===== config.mk =====
export PLATFORM = ihp-sg13g2
export DESIGN_NAME = v_issue_seq
export DESIGN_NICKNAME = d
export VERILOG_FILES = /design/src/rtl/v_issue_seq.sv
export SDC_FILE = /design/constraint.sdc
export NUM_CORES = 1
export LEC_CHECK = 0
export BUFFER_PORTS_ARGS = -buffer_cell sg13g2_buf_2
export CAP_MARGIN = 25
export CORE_MARGIN = 30
export CORE_UTILIZATION = 24
export DETAILED_ROUTE_END_ITERATION = 10
export PLACE_DENSITY_LB_ADDON = 0.3
export RECOVER_POWER = 100
export SETUP_SLACK_MARGIN = 0.4
export SLEW_MARGIN = 5
export SYNTH_ARGS = -nofsm -noshare
export SYNTH_HDL_FRONTEND = slang
export SYNTH_SLANG_ARGS = --single-unit

===== constraint.sdc =====
create_clock -name clk -period 1.28 [get_ports clk]
set_input_delay 0.256 -clock clk [delete_from_list [all_inputs] [get_ports clk]]
set_output_delay 0.256 -clock clk [all_outputs]
set_load 0.01 [all_outputs]

===== src/rtl/v_issue_seq.sv =====
// Single-issue vector sequencer: accepts one instruction, starts one functional unit,
// waits for its done (with a timeout), then emits writeback/retire strobes.
module v_issue_seq #(
  parameter int unsigned TIMEOUT_CYC = 256,
  parameter int unsigned CNT_W       = 16
) (
  input  logic             clk,
  input  logic             nrst,
  input  logic             instr_valid,
  input  logic [31:0]      instr_in,
  input  logic [2:0]       unit_sel,
  output logic             instr_ready,
  output logic [31:0]      instr_q,
  output logic [5:0]       start,
  input  logic [5:0]       done_vec,
  output logic             wb_en,
  output logic             vcfg_wr_en,
  output logic             retire,
  output logic             busy,
  output logic             err_illegal,
  output logic             err_timeout,
  output logic [CNT_W-1:0] retire_cnt
);

  typedef enum logic [1:0] {
    S_IDLE,
    S_ISSUE,
    S_WAIT,
    S_WB
  } state_e;

  localparam logic [2:0] SEL_ILLEGAL = 3'd0;
  localparam logic [2:0] SEL_STORE   = 3'd6;
  localparam logic [2:0] SEL_CONFIG  = 3'd7;

  localparam int unsigned    TMR_W    = (TIMEOUT_CYC > 1) ? $clog2(TIMEOUT_CYC) : 1;
  localparam logic [TMR_W-1:0] TMR_LAST = TMR_W'(TIMEOUT_CYC - 1);

  // Unit selects 1..6 map to start/done bit sel-1; illegal and CONFIG map to no unit.
  function automatic logic [5:0] unit_onehot(input logic [2:0] sel);
    logic [5:0] oh;
    oh = 6'b0;
    if (sel != SEL_ILLEGAL && sel != SEL_CONFIG) oh = 6'b1 << (sel - 3'd1);
    return oh;
  endfunction

  state_e             state_q, state_d;
  logic [31:0]        instr_d;
  logic [2:0]         unit_q, unit_d;
  logic [5:0]         start_q, start_d;
  logic               wb_en_q, wb_en_d;
  logic               vcfg_q, vcfg_d;
  logic               retire_q, retire_d;
  logic               err_ill_q, err_ill_d;
  logic               err_to_q, err_to_d;
  logic [TMR_W-1:0]   timer_q, timer_d;
  logic [CNT_W-1:0]   cnt_q, cnt_d;
  logic [31:0]        instr_r;
  logic               unit_done;

  assign unit_done = |(unit_onehot(unit_q) & done_vec);

  always_comb begin
    // NOTE: every signal gets a default first so no path through the case infers a latch.
    state_d   = state_q;
    instr_d   = instr_r;
    unit_d    = unit_q;
    start_d   = 6'b0;
    wb_en_d   = 1'b0;
    vcfg_d    = 1'b0;
    retire_d  = 1'b0;
    err_ill_d = 1'b0;
    err_to_d  = 1'b0;
    timer_d   = timer_q;

    unique case (state_q)
      S_IDLE: begin
        if (instr_valid) begin
          instr_d = instr_in;
          unit_d  = unit_sel;
          if (unit_sel == SEL_ILLEGAL) begin
            err_ill_d = 1'b1;
            retire_d  = 1'b1;
          end else begin
            state_d = S_ISSUE;
            start_d = unit_onehot(unit_sel);
          end
        end
      end
      S_ISSUE: begin
        if (unit_q == SEL_CONFIG || unit_done) begin
          state_d = S_WB;
        end else begin
          state_d = S_WAIT;
          timer_d = '0;
        end
      end
      S_WAIT: begin
        // A done arriving on the final timer cycle still completes normally.
        if (unit_done) begin
          state_d = S_WB;
        end else if (timer_q == TMR_LAST) begin
          state_d  = S_IDLE;
          err_to_d = 1'b1;
          retire_d = 1'b1;
        end else begin
          timer_d = timer_q + 1'b1;
        end
      end
      S_WB: begin
        state_d = S_IDLE;
      end
      default: state_d = S_IDLE;
    endcase

    // Strobes are registered, so they are set on the edge that enters WB.
    if (state_d == S_WB) begin
      retire_d = 1'b1;
      vcfg_d   = (unit_q == SEL_CONFIG);
      wb_en_d  = (unit_q != SEL_CONFIG) && (unit_q != SEL_STORE);
    end

    cnt_d = cnt_q + CNT_W'(retire_d);
  end

  always_ff @(posedge clk or negedge nrst) begin
    if (!nrst) begin
      state_q   <= S_IDLE;
      instr_r   <= 32'b0;
      unit_q    <= 3'b0;
      start_q   <= 6'b0;
      wb_en_q   <= 1'b0;
      vcfg_q    <= 1'b0;
      retire_q  <= 1'b0;
      err_ill_q <= 1'b0;
      err_to_q  <= 1'b0;
      timer_q   <= '0;
      cnt_q     <= '0;
    end else begin
      // NOTE: non-blocking assignments so every flop samples pre-edge values together.
      state_q   <= state_d;
      instr_r   <= instr_d;
      unit_q    <= unit_d;
      start_q   <= start_d;
      wb_en_q   <= wb_en_d;
      vcfg_q    <= vcfg_d;
      retire_q  <= retire_d;
      err_ill_q <= err_ill_d;
      err_to_q  <= err_to_d;
      timer_q   <= timer_d;
      cnt_q     <= cnt_d;
    end
  end

  assign instr_ready = (state_q == S_IDLE);
  assign busy        = (state_q != S_IDLE);
  assign instr_q     = instr_r;
  assign start       = start_q;
  assign wb_en       = wb_en_q;
  assign vcfg_wr_en  = vcfg_q;
  assign retire      = retire_q;
  assign err_illegal = err_ill_q;
  assign err_timeout = err_to_q;
  assign retire_cnt  = cnt_q;

endmodule


Word level (Yosys, flattened, before mapping)
Cells that the tools add are included.
Word-level totals
  output and inout port bits: 61
  register bits after elaboration: 72
  bits in read-only memories: 0
  memory bits (writable): 0
  word-level logic and storage cells: 68
  bits of input ports: 44
  latch bits: 0
  memories: 0
Operators by class
  reduce and logical (&&, ||, !) cells: 13
  multipliers: 0
  bitwise logic cells: 1
  add/sub/neg operators: 4
  shifts and indexed selects: 2
  multiplexer cells: 25
  divide/modulo/power cells: 0
  order comparisons: 0
  eq/ne operators: 12
Operators by type and width (count)
  6-bit two-way mux: 5
  8-bit two-way mux: 3
  16-bit by 1-bit adder with 16-bit output: 1
  8-bit one-hot mux with 2 select lines: 1
  1-bit by 3-bit << shifter with 6-bit output (first input constant): 2
  1-bit two-way mux: 10
  3-bit inequality test (second input constant): 3
  8-bit by 1-bit adder with 8-bit output (second input constant): 1
  8-bit == test (second input constant): 1
  2-bit two-way mux: 4
  2-bit one-hot mux with 4 select lines: 1
  6-bit AND: 1
  2-bit == test (second input constant): 3
  2-bit inequality test (second input constant): 3
  3-bit nonzero test: 2
  6-bit OR reduction: 1
  3-bit by 1-bit subtractor with 3-bit output (second input constant): 2
  4-bit AND reduction: 1
  2-bit nonzero test: 2
  3-bit == test (second input constant): 1
  1-bit logical AND: 3
  3-bit logical NOT: 1
  2-bit by 1-bit == test with 1-bit output (second input constant): 1
  2-bit logical NOT: 1
  other kinds (3): 3

Logic depth before layout (Yosys ltp)
Gate-level depths: netlist of run 1.
  depth in word-level cells: 11
  mapped depth: 9
  depth with buffers taken out: 7

Worst setup path after synthesis of run 1
No wires, ideal clock.
  path type: reg2reg
  from: register unit_q[1]
  to: register cnt_q[9], in the netlist retire_cnt[9]
  setup time: 0.126 ns
  period minus slack after synthesis: 1.298 ns
  path slack: -0.018 ns
  arrival time: 1.173 ns
  cell stages (with the launch flop): 10
  buffers on the path: 3
  required time: 1.154 ns
  cells stage by stage: dfrbpq_1 mux2_1 a221oi_1 a21oi_1 buf_4 o21ai_1 buf_2 buf_8 a21oi_1 xor2_1
On the way
  word-level cells in the longest chain between the ends: 11
  elaborated cells on any way between the ends: 18
  classes of those cells: add/sub (2); eq/ne (3); shift (1); mux (7); bitwise (1); reduce/logical (4)
RTL lines
  start, declared: RTL line 49  | logic [2:0] unit_q, unit_d;
  start signal, assigned: RTL line 143  | unit_q <= unit_d;
  3-bit by 1-bit subtractor with 3-bit output, or another cell as far along: RTL line 43  | if (sel != SEL_ILLEGAL && sel != SEL_CONFIG) oh = 6'b1 << (sel - 3'd1);
  1-bit by 3-bit << shifter with 6-bit output or 1-bit logical AND (tied branches): RTL line 43
  6-bit two-way mux: RTL line 43
  6-bit AND: RTL line 61  | assign unit_done = |(unit_onehot(unit_q) & done_vec);
  6-bit OR reduction: RTL line 61
  1-bit logical OR: RTL line 91  | if (unit_q == SEL_CONFIG || unit_done) begin
  1-bit two-way mux: RTL line 91
  2-bit one-hot mux with 4 select lines: RTL line 76  | unique case (state_q)
  2-bit == test: RTL line 117  | if (state_d == S_WB) begin
  1-bit two-way mux (*): RTL line 117
  16-bit by 1-bit adder with 16-bit output (*): RTL line 123  | cnt_d = cnt_q + CNT_W'(retire_d);
  net cnt_d[9]: RTL line 57  | logic [CNT_W-1:0] cnt_q, cnt_d;
  end signal, assigned: RTL line 151  | cnt_q <= cnt_d;
  end, declared: RTL line 57
The timed path passes the listed nets; every way through them passes the cells marked *.
A chain may end at the register's enable or synchronous reset.

Worst setup path after layout of run 1
  from: register unit_q[1]
  to: register timer_q[3]
On the way
  word-level cells in the longest chain between the ends: 8
  elaborated cells on any way between the ends: 13
  classes of those cells: add/sub (1); eq/ne (4); shift (1); mux (1); bitwise (1); reduce/logical (5)
RTL lines
  3-bit by 1-bit subtractor with 3-bit output, or another cell as far along: RTL line 43
  1-bit by 3-bit << shifter with 6-bit output or 1-bit logical AND (tied branches): RTL line 43
  6-bit two-way mux: RTL line 43
  6-bit AND: RTL line 61
  6-bit OR reduction: RTL line 61
  1-bit logical OR: RTL line 91
  2-bit inequality test (no source line)
  4-bit AND reduction (no source line) (*)
  end signal, assigned: RTL line 150  | timer_q <= timer_d;
  end, declared: RTL line 56  | logic [TMR_W-1:0] timer_q, timer_d;
Mark *: on every way between the ends. The rest lies on a longest branch, timed or not.

==> impl_metrics.yaml, run 1 <==
min_path:
  min_path_type: "in -> reg"
  whs_path_depth: 2
layout:
  nNetsFinal: 532
  ff_latch_area_sq_mm: 0.00354
  post_layout_nonfiller_instances: 500
  mostFrequentLayoutCells: "130 x buf_1, 66 x dfrbpq_1, 48 x buf_2"
  area_growth_pct: 55.1
  fill_cells: 1467
  multi_input_area_sq_mm: 0.00209
  final_common_cell: "buf_1"
  layout-drive-gt1-share: 0.274
  stdcell_area_sq_mm: 0.00886
  postLayoutCoreUtil: 0.381
  antennaDiodeCount: 0
worst_setup_path:
  start_kind: "flop"
  critPathMaxFanout: 4
  worstSetupPathType: "reg -> reg"
  cp_slowest_cell: "dfrbpq_2"
  critPathMaxStageDelay_ns: 0.20
  crit_required_ns: 1.45
  crit_chain: "mux2_1 > a221oi_1 > a21oi_2 > buf_2 > buf_8 > or2_1 > buf_1 > nor4_2 > a21o_1"
  end_kind: "flop"
  r2r_cells: 9
  worstPathArrival_ns: 1.52
synthesis:
  ys_warn_count: 1
  syn_area_sq_mm: 0.00571
  yosysTopAreaCell: "dfrbpq_1"
  ys_types: 28
  synth_top_area_share: 0.618
  synth.net_count: 312
  ys_top_cells_by_area: "dfrbpq_1 62%, mux2_1 11%, xor2_1 3.6%, o21ai_1 3.0%, a21oi_1 2.9%"
  ys_ff_latch: 72
  avgSynthCellArea_sq_um: 21.3
  syn_inst: 268
  seq_area_frac_synth: 0.618
detailed_routing:
  drt_pass1_iterations: 4
  vias: 2673
  ant_nets: 0
  drtIter0Drc: 93
  wl_per_cell_um: 28.8
  wl_um: 14400
  drc: 0
  detail_route.vias_per_cell: 5.35
power_and_ir_drop:
  power_leakage_nw: 968
  vdd_ir_drop_max_mv: 4.56
  powerDensity_mw_per_mm2: 655
cts:
  cts_tree: "built"
  postCtsHoldBufs: 0
  clkSinkCount: 72
  clockBufferDepth: 2
  cts_root_buf: "buf_8"
  clk_latency_ns: 0.30
  clkTransAtPathRegs_ns: 0.03
  htreeDepth: 4
  numCtsBuffers: 17
place:
  placed_cells: 422
  dpl.hpwl_um: 11000
  dpl-instance-area_sq_mm: 0.00716
  io_buffers: 104
  routabilityCongestion: 0.545
global_route:
  grt_pass1_vias: 2873
  grt_pass1_wl_um: 20600
  grt_overflow: 0
  grt_start_max_net_pins: 17
  grt_antenna_before_repair: 0
  grt_usage: 0.0414
timing:
  fin_skew_ns: 0.0212
  fin_ws_ns: -0.0664
  worst_pin_slew_ns: 0.232
  fmax_mhz: 743
  finalSetupViolCount: 22
  drv_fanout: 1
  period_minus_slack_ns: 1.35
  slew_headroom: 0.908
  worst_hold_slack_ns: 0.144
  rsz0062_at_grt: "yes"
  slew_violations: 0
  finalSetupTns_ns: -0.727
  period_share: 1.05
  hold_viol_final: 0
floorplan:
  core_area_sq_mm: 0.0232
  die_height_um: 214
  design.die.area_sq_mm: 0.0459
  placementRows: 40
  taps: 0
  start_util: 0.246
  chipWidth_um: 214
  ioPinCount: 105
flow_run:
  drv_cap: 0
status:
  status: "finished with violations"
  violations: "fanout limit, setup timing"
[per-stage QoR]
stage | setup slack, ns | power, mW
CTS | -0.0330 | 5.87
floorplan | 0.0532 | 2.99
detailed placement | -0.156 | 3.08
finish | -0.0664 | 5.80
global placement | -0.132 | 3.08
global route | -0.238 | 5.98
[layer usage]
metal / vias to the layer above / routed length, um / part of all wire / global-route usage
Metal4: 0 / 56 / 0.0039 / 0
Metal1: 1449 / - / - / -
Metal3: 15 / 5990 / 0.42 / 0.0640
Metal5: - / 0 / 0 / 0
Metal2: 1209 / 8350 / 0.58 / 0.106
[Yosys cell counts, drive strengths merged]
master,count
a22oi,3
or2,2
and2,5
nor3,7
nand2,23
xnor2,2
xor2,14
inv,11
nand3,15
a221oi,1
buf,13
a21o,2
and4,3
nor2,8
dfrbpq,72
nor4,2
mux2,34
o21ai,19
nand2b,3
a21oi,19
nand4,6
or3,1
nor2b,3
[state kept, by name (all words and copies together) (netlist names)]
signal / flops
err_illegal: 1
err_timeout: 1
instr_q: 32
retire: 1
retire_cnt: 16
start: 6
state_q: 2
timer_q: 8
unit_q: 3
vcfg_wr_en: 1
wb_en: 1
[critical path, delay by kind of cell (launching register included)]
family                 cells  cell delay [ns]
AND/OR/NAND/NOR            2             0.22
multiplexers               1             0.16
buffers and inverters      3             0.27
flip-flops                 1             0.20
AO/OA/AOI/OAI              3             0.36
[logic make-up (layout without fill, tap and decap cells)]
logic type	after synthesis	count (layout)	share of synthesized area
AND/OR/NAND/NOR	78	78	0.121
AO/OA/AOI/OAI	44	44	0.0740
flip-flops	72	72	0.618
XOR/XNOR	16	16	0.0407
multiplexers	34	34	0.108
buffers and inverters	24	256	0.0388
[cell type report]
class,count,area share
sequential,72,0.400
timing repair buffer,214,0.263
multi-input combinational,172,0.236
clock buffer,23,0.0895
inverter,11,0.00676
clock inverter,8,0.00492
[worst paths after layout]
path                                 from              to  slack, ns
min                           instr_in[2]      instr_q[2]       0.14
min reg2reg                retire_cnt[12]  retire_cnt[12]       0.28
max in group asynchronous            nrst   retire_cnt[4]       0.45
min in group asynchronous            nrst        start[1]       0.30
max                             unit_q[1]      timer_q[3]      -0.07
max reg2reg                     unit_q[1]      timer_q[3]      -0.07
[where the power goes]
part,switching [mW],total (mW),internal (mW)
Sequential,0,2.96,2.96
Clock,0.806,2.75,1.94
Combinational,0.0502,0.0944,0.0441
[repair_timing]
action,4_1_cts,5_1_grt
setup buffers,13,34
endpoints found under the setup margin,78,106
endpoints found under the hold margin,0,0
resized for setup,65,47
pin swaps,11,13
Note: power is estimated with default switching activity, not from simulation.
==> inputs of run 2 (changes only) <==
ABC_AREA = 1   (was not set)
==> run 2 against run 1 <==
  * The flow still finishes with violations (fanout limit, setup timing)
  * Global-route usage about the same
  * Die area down 4.8%
  * Utilization up 0.77 points
  * Total power up 69%
  * Non-clock buffer count up 26
  * Sequential power up 49%
  * First-iteration DRC count up 30%
  * Worst setup slack worse by 0.68 ns
  * Synthesized area down 6.6%
  * Combinational power rose to 28 times the previous value
  * Hold slack better by 0.011 ns
  * Critical path type unchanged
  * Critical endpoint is now err_timeout
  * Largest power group unchanged
  * Highest routed layer is now Metal5
==> impl_metrics.yaml, run 2 <==
status:
  status: "finished with violations"
  violations: "fanout limit, setup timing"
layout:
  antennaDiodeCount: 0
  stdcell_area_sq_mm: 0.00851
  area_growth_pct: 59.6
  postLayoutCoreUtil: 0.389
  fill_cells: 1380
  nNetsFinal: 544
  layout-drive-gt1-share: 0.318
  final_common_cell: "buf_1"
  mostFrequentLayoutCells: "167 x buf_1, 63 x buf_2, 46 x dfrbpq_1"
  largest_reg_flops: 32
worst_setup_path:
  critPathMaxStageDelay_ns: 0.19
  start_kind: "flop"
  crit_chain: "nand2_2 > nor3_2 > nand3_1 > nor3_2 > nand3_1 > buf_1 > buf_1 > buf_1 > buf_1 > buf_2 > buf_1 > buf_1 > buf_1 > buf_1 > buf_1 > buf_1 > buf_1 > buf_1 > buf_1 > buf_1 > buf_1 > buf_1 > buf_1 > inv_1"
  worstSetupPathType: "reg -> reg"
  worstPathArrival_ns: 2.21
  critPathMaxFanout: 2
  crit_family: "buffers and inverters"
  cpMostUsedCell: "buf_1"
  cp_slowest_cell: "dfrbpq_2"
  end_kind: "flop"
  path_buf_inv: 19
  crit_required_ns: 1.46
synthesis:
  syn_inst: 245
  ys_warn_count: 1
  ys_ff_latch: 72
  ys_top_cells_by_area: "dfrbpq_1 66%, mux2_1 11%, inv_1 3.1%, nand2_1 3.0%, nor2_1 1.9%"
  seq_area_frac_synth: 0.662
  synth.net_count: 289
  ys_top_cells_by_count: "72 x dfrbpq_1, 32 x mux2_1, 30 x inv_1"
  ys_types: 22
  synth_top_area_share: 0.662
  avgSynthCellArea_sq_um: 21.8
  synth_most_common_cell: "dfrbpq_1"
  yosys_most_used_dff: "dfrbpq_1"
  yosysTopAreaCell: "dfrbpq_1"
  syn_area_sq_mm: 0.00533
power_and_ir_drop:
  clkPwrFrac: 0.281
  powerDensity_mw_per_mm2: 1160
  power_leakage_nw: 897
  switching_share: 0.230
  power_switching_mw: 2.27
  p_int_mw: 7.57
  p_seq_frac: 0.447
  p_comb_frac: 0.272
  vdd_ir_drop_max_mv: 22.4
detailed_routing:
  detail_route.vias_per_cell: 5.06
  vias: 2596
  metal2Wirelength_um: 7260
  dr_wl_metal4_um: 228
  ant_nets: 0
  drt_pass1_iterations: 4
  wl_um: 13500
  drtIter0Drc: 121
  dr_wl_metal3_um: 6000
  drc: 0
  wl_per_cell_um: 26.3
timing:
  slew_violations: 0
  period_minus_slack_ns: 2.03
  period_share: 1.59
  rsz0062_at_grt: "yes"
  fmax_mhz: 492
  fin_skew_ns: 0.00325
  worst_pin_slew_ns: 0.228
  slew_headroom: 0.909
  hold_viol_final: 0
  finalSetupViolCount: 19
  drv_fanout: 1
  fin_ws_ns: -0.751
cts:
  clockBufferDepth: 2
  cts_root_buf: "buf_8"
  postCtsHoldBufs: 0
  clk_latency_ns: 0.29
  cts_tree: "built"
  htreeDepth: 4
  clkSinkCount: 72
  numCtsBuffers: 17
  clkTransAtPathRegs_ns: 0.03
floorplan:
  design.die.area_sq_mm: 0.0437
  ioPinCount: 105
  chipWidth_um: 209
  placementRows: 39
  taps: 0
  start_util: 0.244
  core_area_sq_mm: 0.0219
  die_height_um: 209
flow_run:
  drv_cap: 0
place:
  io_buffers: 104
  routabilityCongestion: 0.546
  dpl-instance-area_sq_mm: 0.00681
  dpl.hpwl_um: 9920
global_route:
  grt_start_max_net_pins: 17
  grt_pass1_wl_um: 19900
  grt_usage: 0.0413
  grt_pass1_vias: 2762
  grt_antenna_before_repair: 0
  grt_overflow: 0
min_path:
  min_path_type: "in -> reg"
==> run 2: changes by cell type after synthesis, moves of 3 or more <==
cell and change:
nor2_1 +6, nor3_2 +5, and2_1 -3, buf_8 -3
nor2b_1 +4, nand3_1 -8, and4_1 -3, nor3_1 -3
o21ai_1 -10, xor2_1 -8, a21oi_1 -7, inv_1 +19
==> run 2: logic make-up after synthesis <==
kind of cell / synth area share
xor+xnor: 0.0272
buf+inv: 0.0361
simple gates: 0.130
compound gates: 0.0361
flops: 0.662
mux: 0.109
==> run 2: routing by layer <==
layer / share of wire / GRT usage / vias to the layer above
Metal3: 0.44 / 0.0673 / 43
Metal2: 0.54 / 0.101 / 1147
Metal5: 0.00067 / 0 / -
Metal4: 0.017 / 0 / 2
Metal1: - / - / 1404
==> run 2: area by class of cell <==
class                           instances  area [sq um]  share of cell area
Sequential cell                        72          3570               0.420
Multi-Input combinational cell        139          1740               0.204
Inverter                               30           187              0.0220
Clock inverter                          8          43.5             0.00512
Clock buffer                           24           800              0.0941
Timing Repair Buffer                  240          2160               0.254
==> run 2: power by group through the flow <==
| stage | sequential, mW | clock [mW] | combinational, mW |
|---|---|---|---|
| 3_3_place_gp | 4.38 | 0 | 2.13 |
| 6_report | 4.40 | 2.76 | 2.67 |
| 3_5_place_dp | 4.37 | 0 | 2.15 |
| 2_1_floorplan | 4.48 | 0 | 0.949 |
| 5_1_grt | 4.48 | 2.93 | 2.92 |
| 4_1_cts | 4.39 | 2.82 | 2.85 |
==> run 2: per-stage QoR <==
stage | setup TNS (ns) | instances | setup WS [ns] | power (mW) | hold WS [ns]
floorplan | -5.03 | 245 | -0.760 | 5.43 | 0.270
global placement | -6.46 | 415 | -0.578 | 6.51 | 0.284
detailed placement | -7.15 | 415 | -0.616 | 6.52 | 0.287
CTS | -6.22 | 500 | -0.610 | 10.1 | 0.124
global route | -10.71 | 513 | -0.878 | 10.3 | 0.128
finish | -7.66 | 513 | -0.751 | 9.84 | 0.155
==> run 2: what timing repair did <==
| item | 4_1_cts | 5_1_grt |
|---|---|---|
| resized for setup | 71 | 57 |
| pin swaps | 10 | 11 |
| setup buffers | 53 | 13 |
| endpoints found under the setup margin | 73 | 90 |
| hold endpoints to repair | 0 | 0 |
==> run 2: path summary, 6_finish.rpt <==
path                            cells after the start              to  slack, ns           start
worst max register to register                     24     err_timeout      -0.75      timer_q[1]
max in group asynchronous                           3       unit_q[0]       0.48            nrst
min in group asynchronous                           1      timer_q[1]       0.29            nrst
worst min-delay path                                2     instr_q[25]       0.15    instr_in[25]
worst max-delay path                               24     err_timeout      -0.75      timer_q[1]
worst min register to register                      1  retire_cnt[12]       0.28  retire_cnt[12]
==> run 2: worst register-to-register path, stage delays in order (launching register included) <==
cell	delay, ns
dfrbpq_2	0.19
nand2_2	0.06
nor3_2	0.09
nand3_1	0.13
nor3_2	0.12
nand3_1	0.12
buf_1	0.09
buf_1	0.07
buf_1	0.06
buf_1	0.06
buf_2	0.07
buf_1	0.06
buf_1	0.06
buf_1	0.07
buf_1	0.07
buf_1	0.06
buf_1	0.06
buf_1	0.06
buf_1	0.07
buf_1	0.07
buf_1	0.07
buf_1	0.07
buf_1	0.06
buf_1	0.06
inv_1	0.03
==> inputs of run 3 (changes only) <==
CAP_MARGIN = not set   (was 25)
GPL_TIMING_DRIVEN = 0   (was not set)
SKIP_LAST_GASP = 1   (was not set)
==> run 3 against run 2 <==
  * Routed wire length is 7.1% higher
  * Final cell count is 0.19% lower
  * Die area stayed put
  * Sequential power hardly changed
  * Highest routed layer unchanged
  * Sequential cell count stayed put
  * Worst setup slack worse by 0.33 ns
  * Fmax is 14% lower
  * The run still ends with fanout limit, setup timing unresolved
==> impl_metrics.yaml, run 3 (same netlist as run 2, synthesis figures left out) <==
detailed_routing:
  drt_pass1_iterations: 4
  drtIter0Drc: 106
  metal2Wirelength_um: 7610
  detail_route.vias_per_cell: 5.24
  wl_per_cell_um: 28.2
  wl_um: 14400
  vias: 2685
  dr_wl_metal4_um: 604
  dr_wl_metal3_um: 6230
  ant_nets: 0
  drc: 0
layout:
  ff_latch_area_sq_mm: 0.00356
  layout-drive-gt1-share: 0.297
  antennaDiodeCount: 0
  postLayoutCoreUtil: 0.394
  mostFrequentLayoutCells: "165 x buf_1, 58 x buf_2, 56 x dfrbpq_1"
  fill_cells: 1355
  stdcell_area_sq_mm: 0.00861
  largest_reg_flops: 32
  area_growth_pct: 61.5
  multi_input_area_sq_mm: 0.00172
  nNetsFinal: 543
  final_common_cell: "buf_1"
global_route:
  grt_pass1_wl_um: 21000
  grt_start_max_net_pins: 17
  grt_pass1_vias: 2913
  grt_usage: 0.0438
  grt_antenna_before_repair: 0
  grt_overflow: 0
cts:
  clkTransAtPathRegs_ns: 0.03
  clkSinkCount: 72
  htreeDepth: 4
  clockBufferDepth: 2
  clk_latency_ns: 0.29
  cts_root_buf: "buf_8"
  postCtsHoldBufs: 0
  cts_tree: "built"
  numCtsBuffers: 17
floorplan:
  placementRows: 39
  chipWidth_um: 209
  taps: 0
  start_util: 0.244
  die_height_um: 209
  design.die.area_sq_mm: 0.0437
  core_area_sq_mm: 0.0219
  ioPinCount: 105
flow_run:
  drv_cap: 0
worst_setup_path:
  end_kind: "flop"
  ff2ff_setup_slack_ns: -1.08
  path_buf_inv: 22
  critPathMaxStageDelay_ns: 0.19
  cp_slowest_cell: "dfrbpq_2"
  worstSetupPathType: "reg -> reg"
  cpMostUsedCell: "buf_1"
  crit_required_ns: 1.46
  critPathMaxFanout: 2
  r2r-end: "err_timeout"
  worstPathArrival_ns: 2.54
  r2r_start: "timer_q[1]"
  crit_family: "buffers and inverters"
  r2r_cells: 27
  start_kind: "flop"
power_and_ir_drop:
  finalPower_mw: 9.64
  p_comb_frac: 0.257
  powerDensity_mw_per_mm2: 1120
  power_leakage_nw: 895
  vdd_ir_drop_max_mv: 9.04
  clkPwrFrac: 0.284
  p_int_mw: 7.41
  switching_share: 0.231
  p_seq_frac: 0.459
  power_switching_mw: 2.23
place:
  routabilityCongestion: 0.550
  post-place-ws_ns: -1.23
  dpl.hpwl_um: 9820
  dpl-instance-area_sq_mm: 0.00646
  io_buffers: 104
min_path:
  whs_path_depth: 2
  worstHoldEndpoint: "start[4]"
  hold_start: "unit_sel[1]"
  min_path_type: "in -> reg"
timing:
  worst_hold_slack_ns: 0.130
  period_share: 1.85
  fin_skew_ns: 0.00456
  rsz0062_at_grt: "yes"
  slew_violations: 0
  finalSetupViolCount: 38
  worst_pin_slew_ns: 0.314
  period_minus_slack_ns: 2.36
  drv_fanout: 1
  fin_ws_ns: -1.08
  hold_viol_final: 0
  slew_headroom: 0.875
  fmax_mhz: 423
status:
  violations: "fanout limit, setup timing"
  status: "finished with violations"
==> run 3: stage by stage <==
stage                     cells  TNS (ns)
after floorplan             245     -5.03
after global placement      349    -19.48
after detailed placement    365    -14.87
after CTS                   492    -14.13
after global routing        512    -23.78
final                       512    -17.89
==> run 3: timing repair <==
item                                    in CTS  in global routing
endpoints found under the setup margin      90                107
gates resized for setup                     70                 45
cloned                                       0                  0
endpoints found under the hold margin        0                  0
pin swaps                                   15                 21
setup buffers                               95                 20
==> run 3: worst max-delay path by stage <==
stage	startpoint	end	slack, ns	depth (start not counted)
after floorplan	timer_q[1]	retire_cnt[15]	-0.76	14
after global placement	timer_q[1]	retire_cnt[15]	-1.22	14
after detailed placement	timer_q[1]	retire_cnt[15]	-1.23	14
after CTS	timer_q[0]	retire_cnt[15]	-0.80	18
after global routing	timer_q[0]	err_timeout	-1.21	27
final	timer_q[1]	err_timeout	-1.08	27
==> run 3: final cells by class <==
type | count | area share
flip-flops and latches | 72 | 0.413
repair buffers | 235 | 0.256
multi-input cells | 139 | 0.200
clock buffers | 24 | 0.0929
inverters | 30 | 0.0207
plain buffers | 4 | 0.0124
clock inverters | 8 | 0.00506
==> run 3: power groups by stage <==
| stage | Sequential (mW) | Combinational [mW] | Clock (mW) |
|---|---|---|---|
| detailed placement | 4.41 | 1.96 | 0 |
| global route | 4.50 | 2.71 | 2.90 |
| global placement | 4.41 | 1.89 | 0 |
| finish | 4.42 | 2.48 | 2.74 |
| CTS | 4.42 | 2.49 | 2.81 |
| floorplan | 4.48 | 0.949 | 0 |
==> run 3: routing by layer <==
metal | vias to the layer above | GRT usage | part of all wire
Metal1 | 1397 | - | -
Metal4 | 2 | 0.00394 | 0.042
Metal3 | 83 | 0.0706 | 0.43
Metal2 | 1203 | 0.105 | 0.53
Metal5 | - | 0 | 0.00014
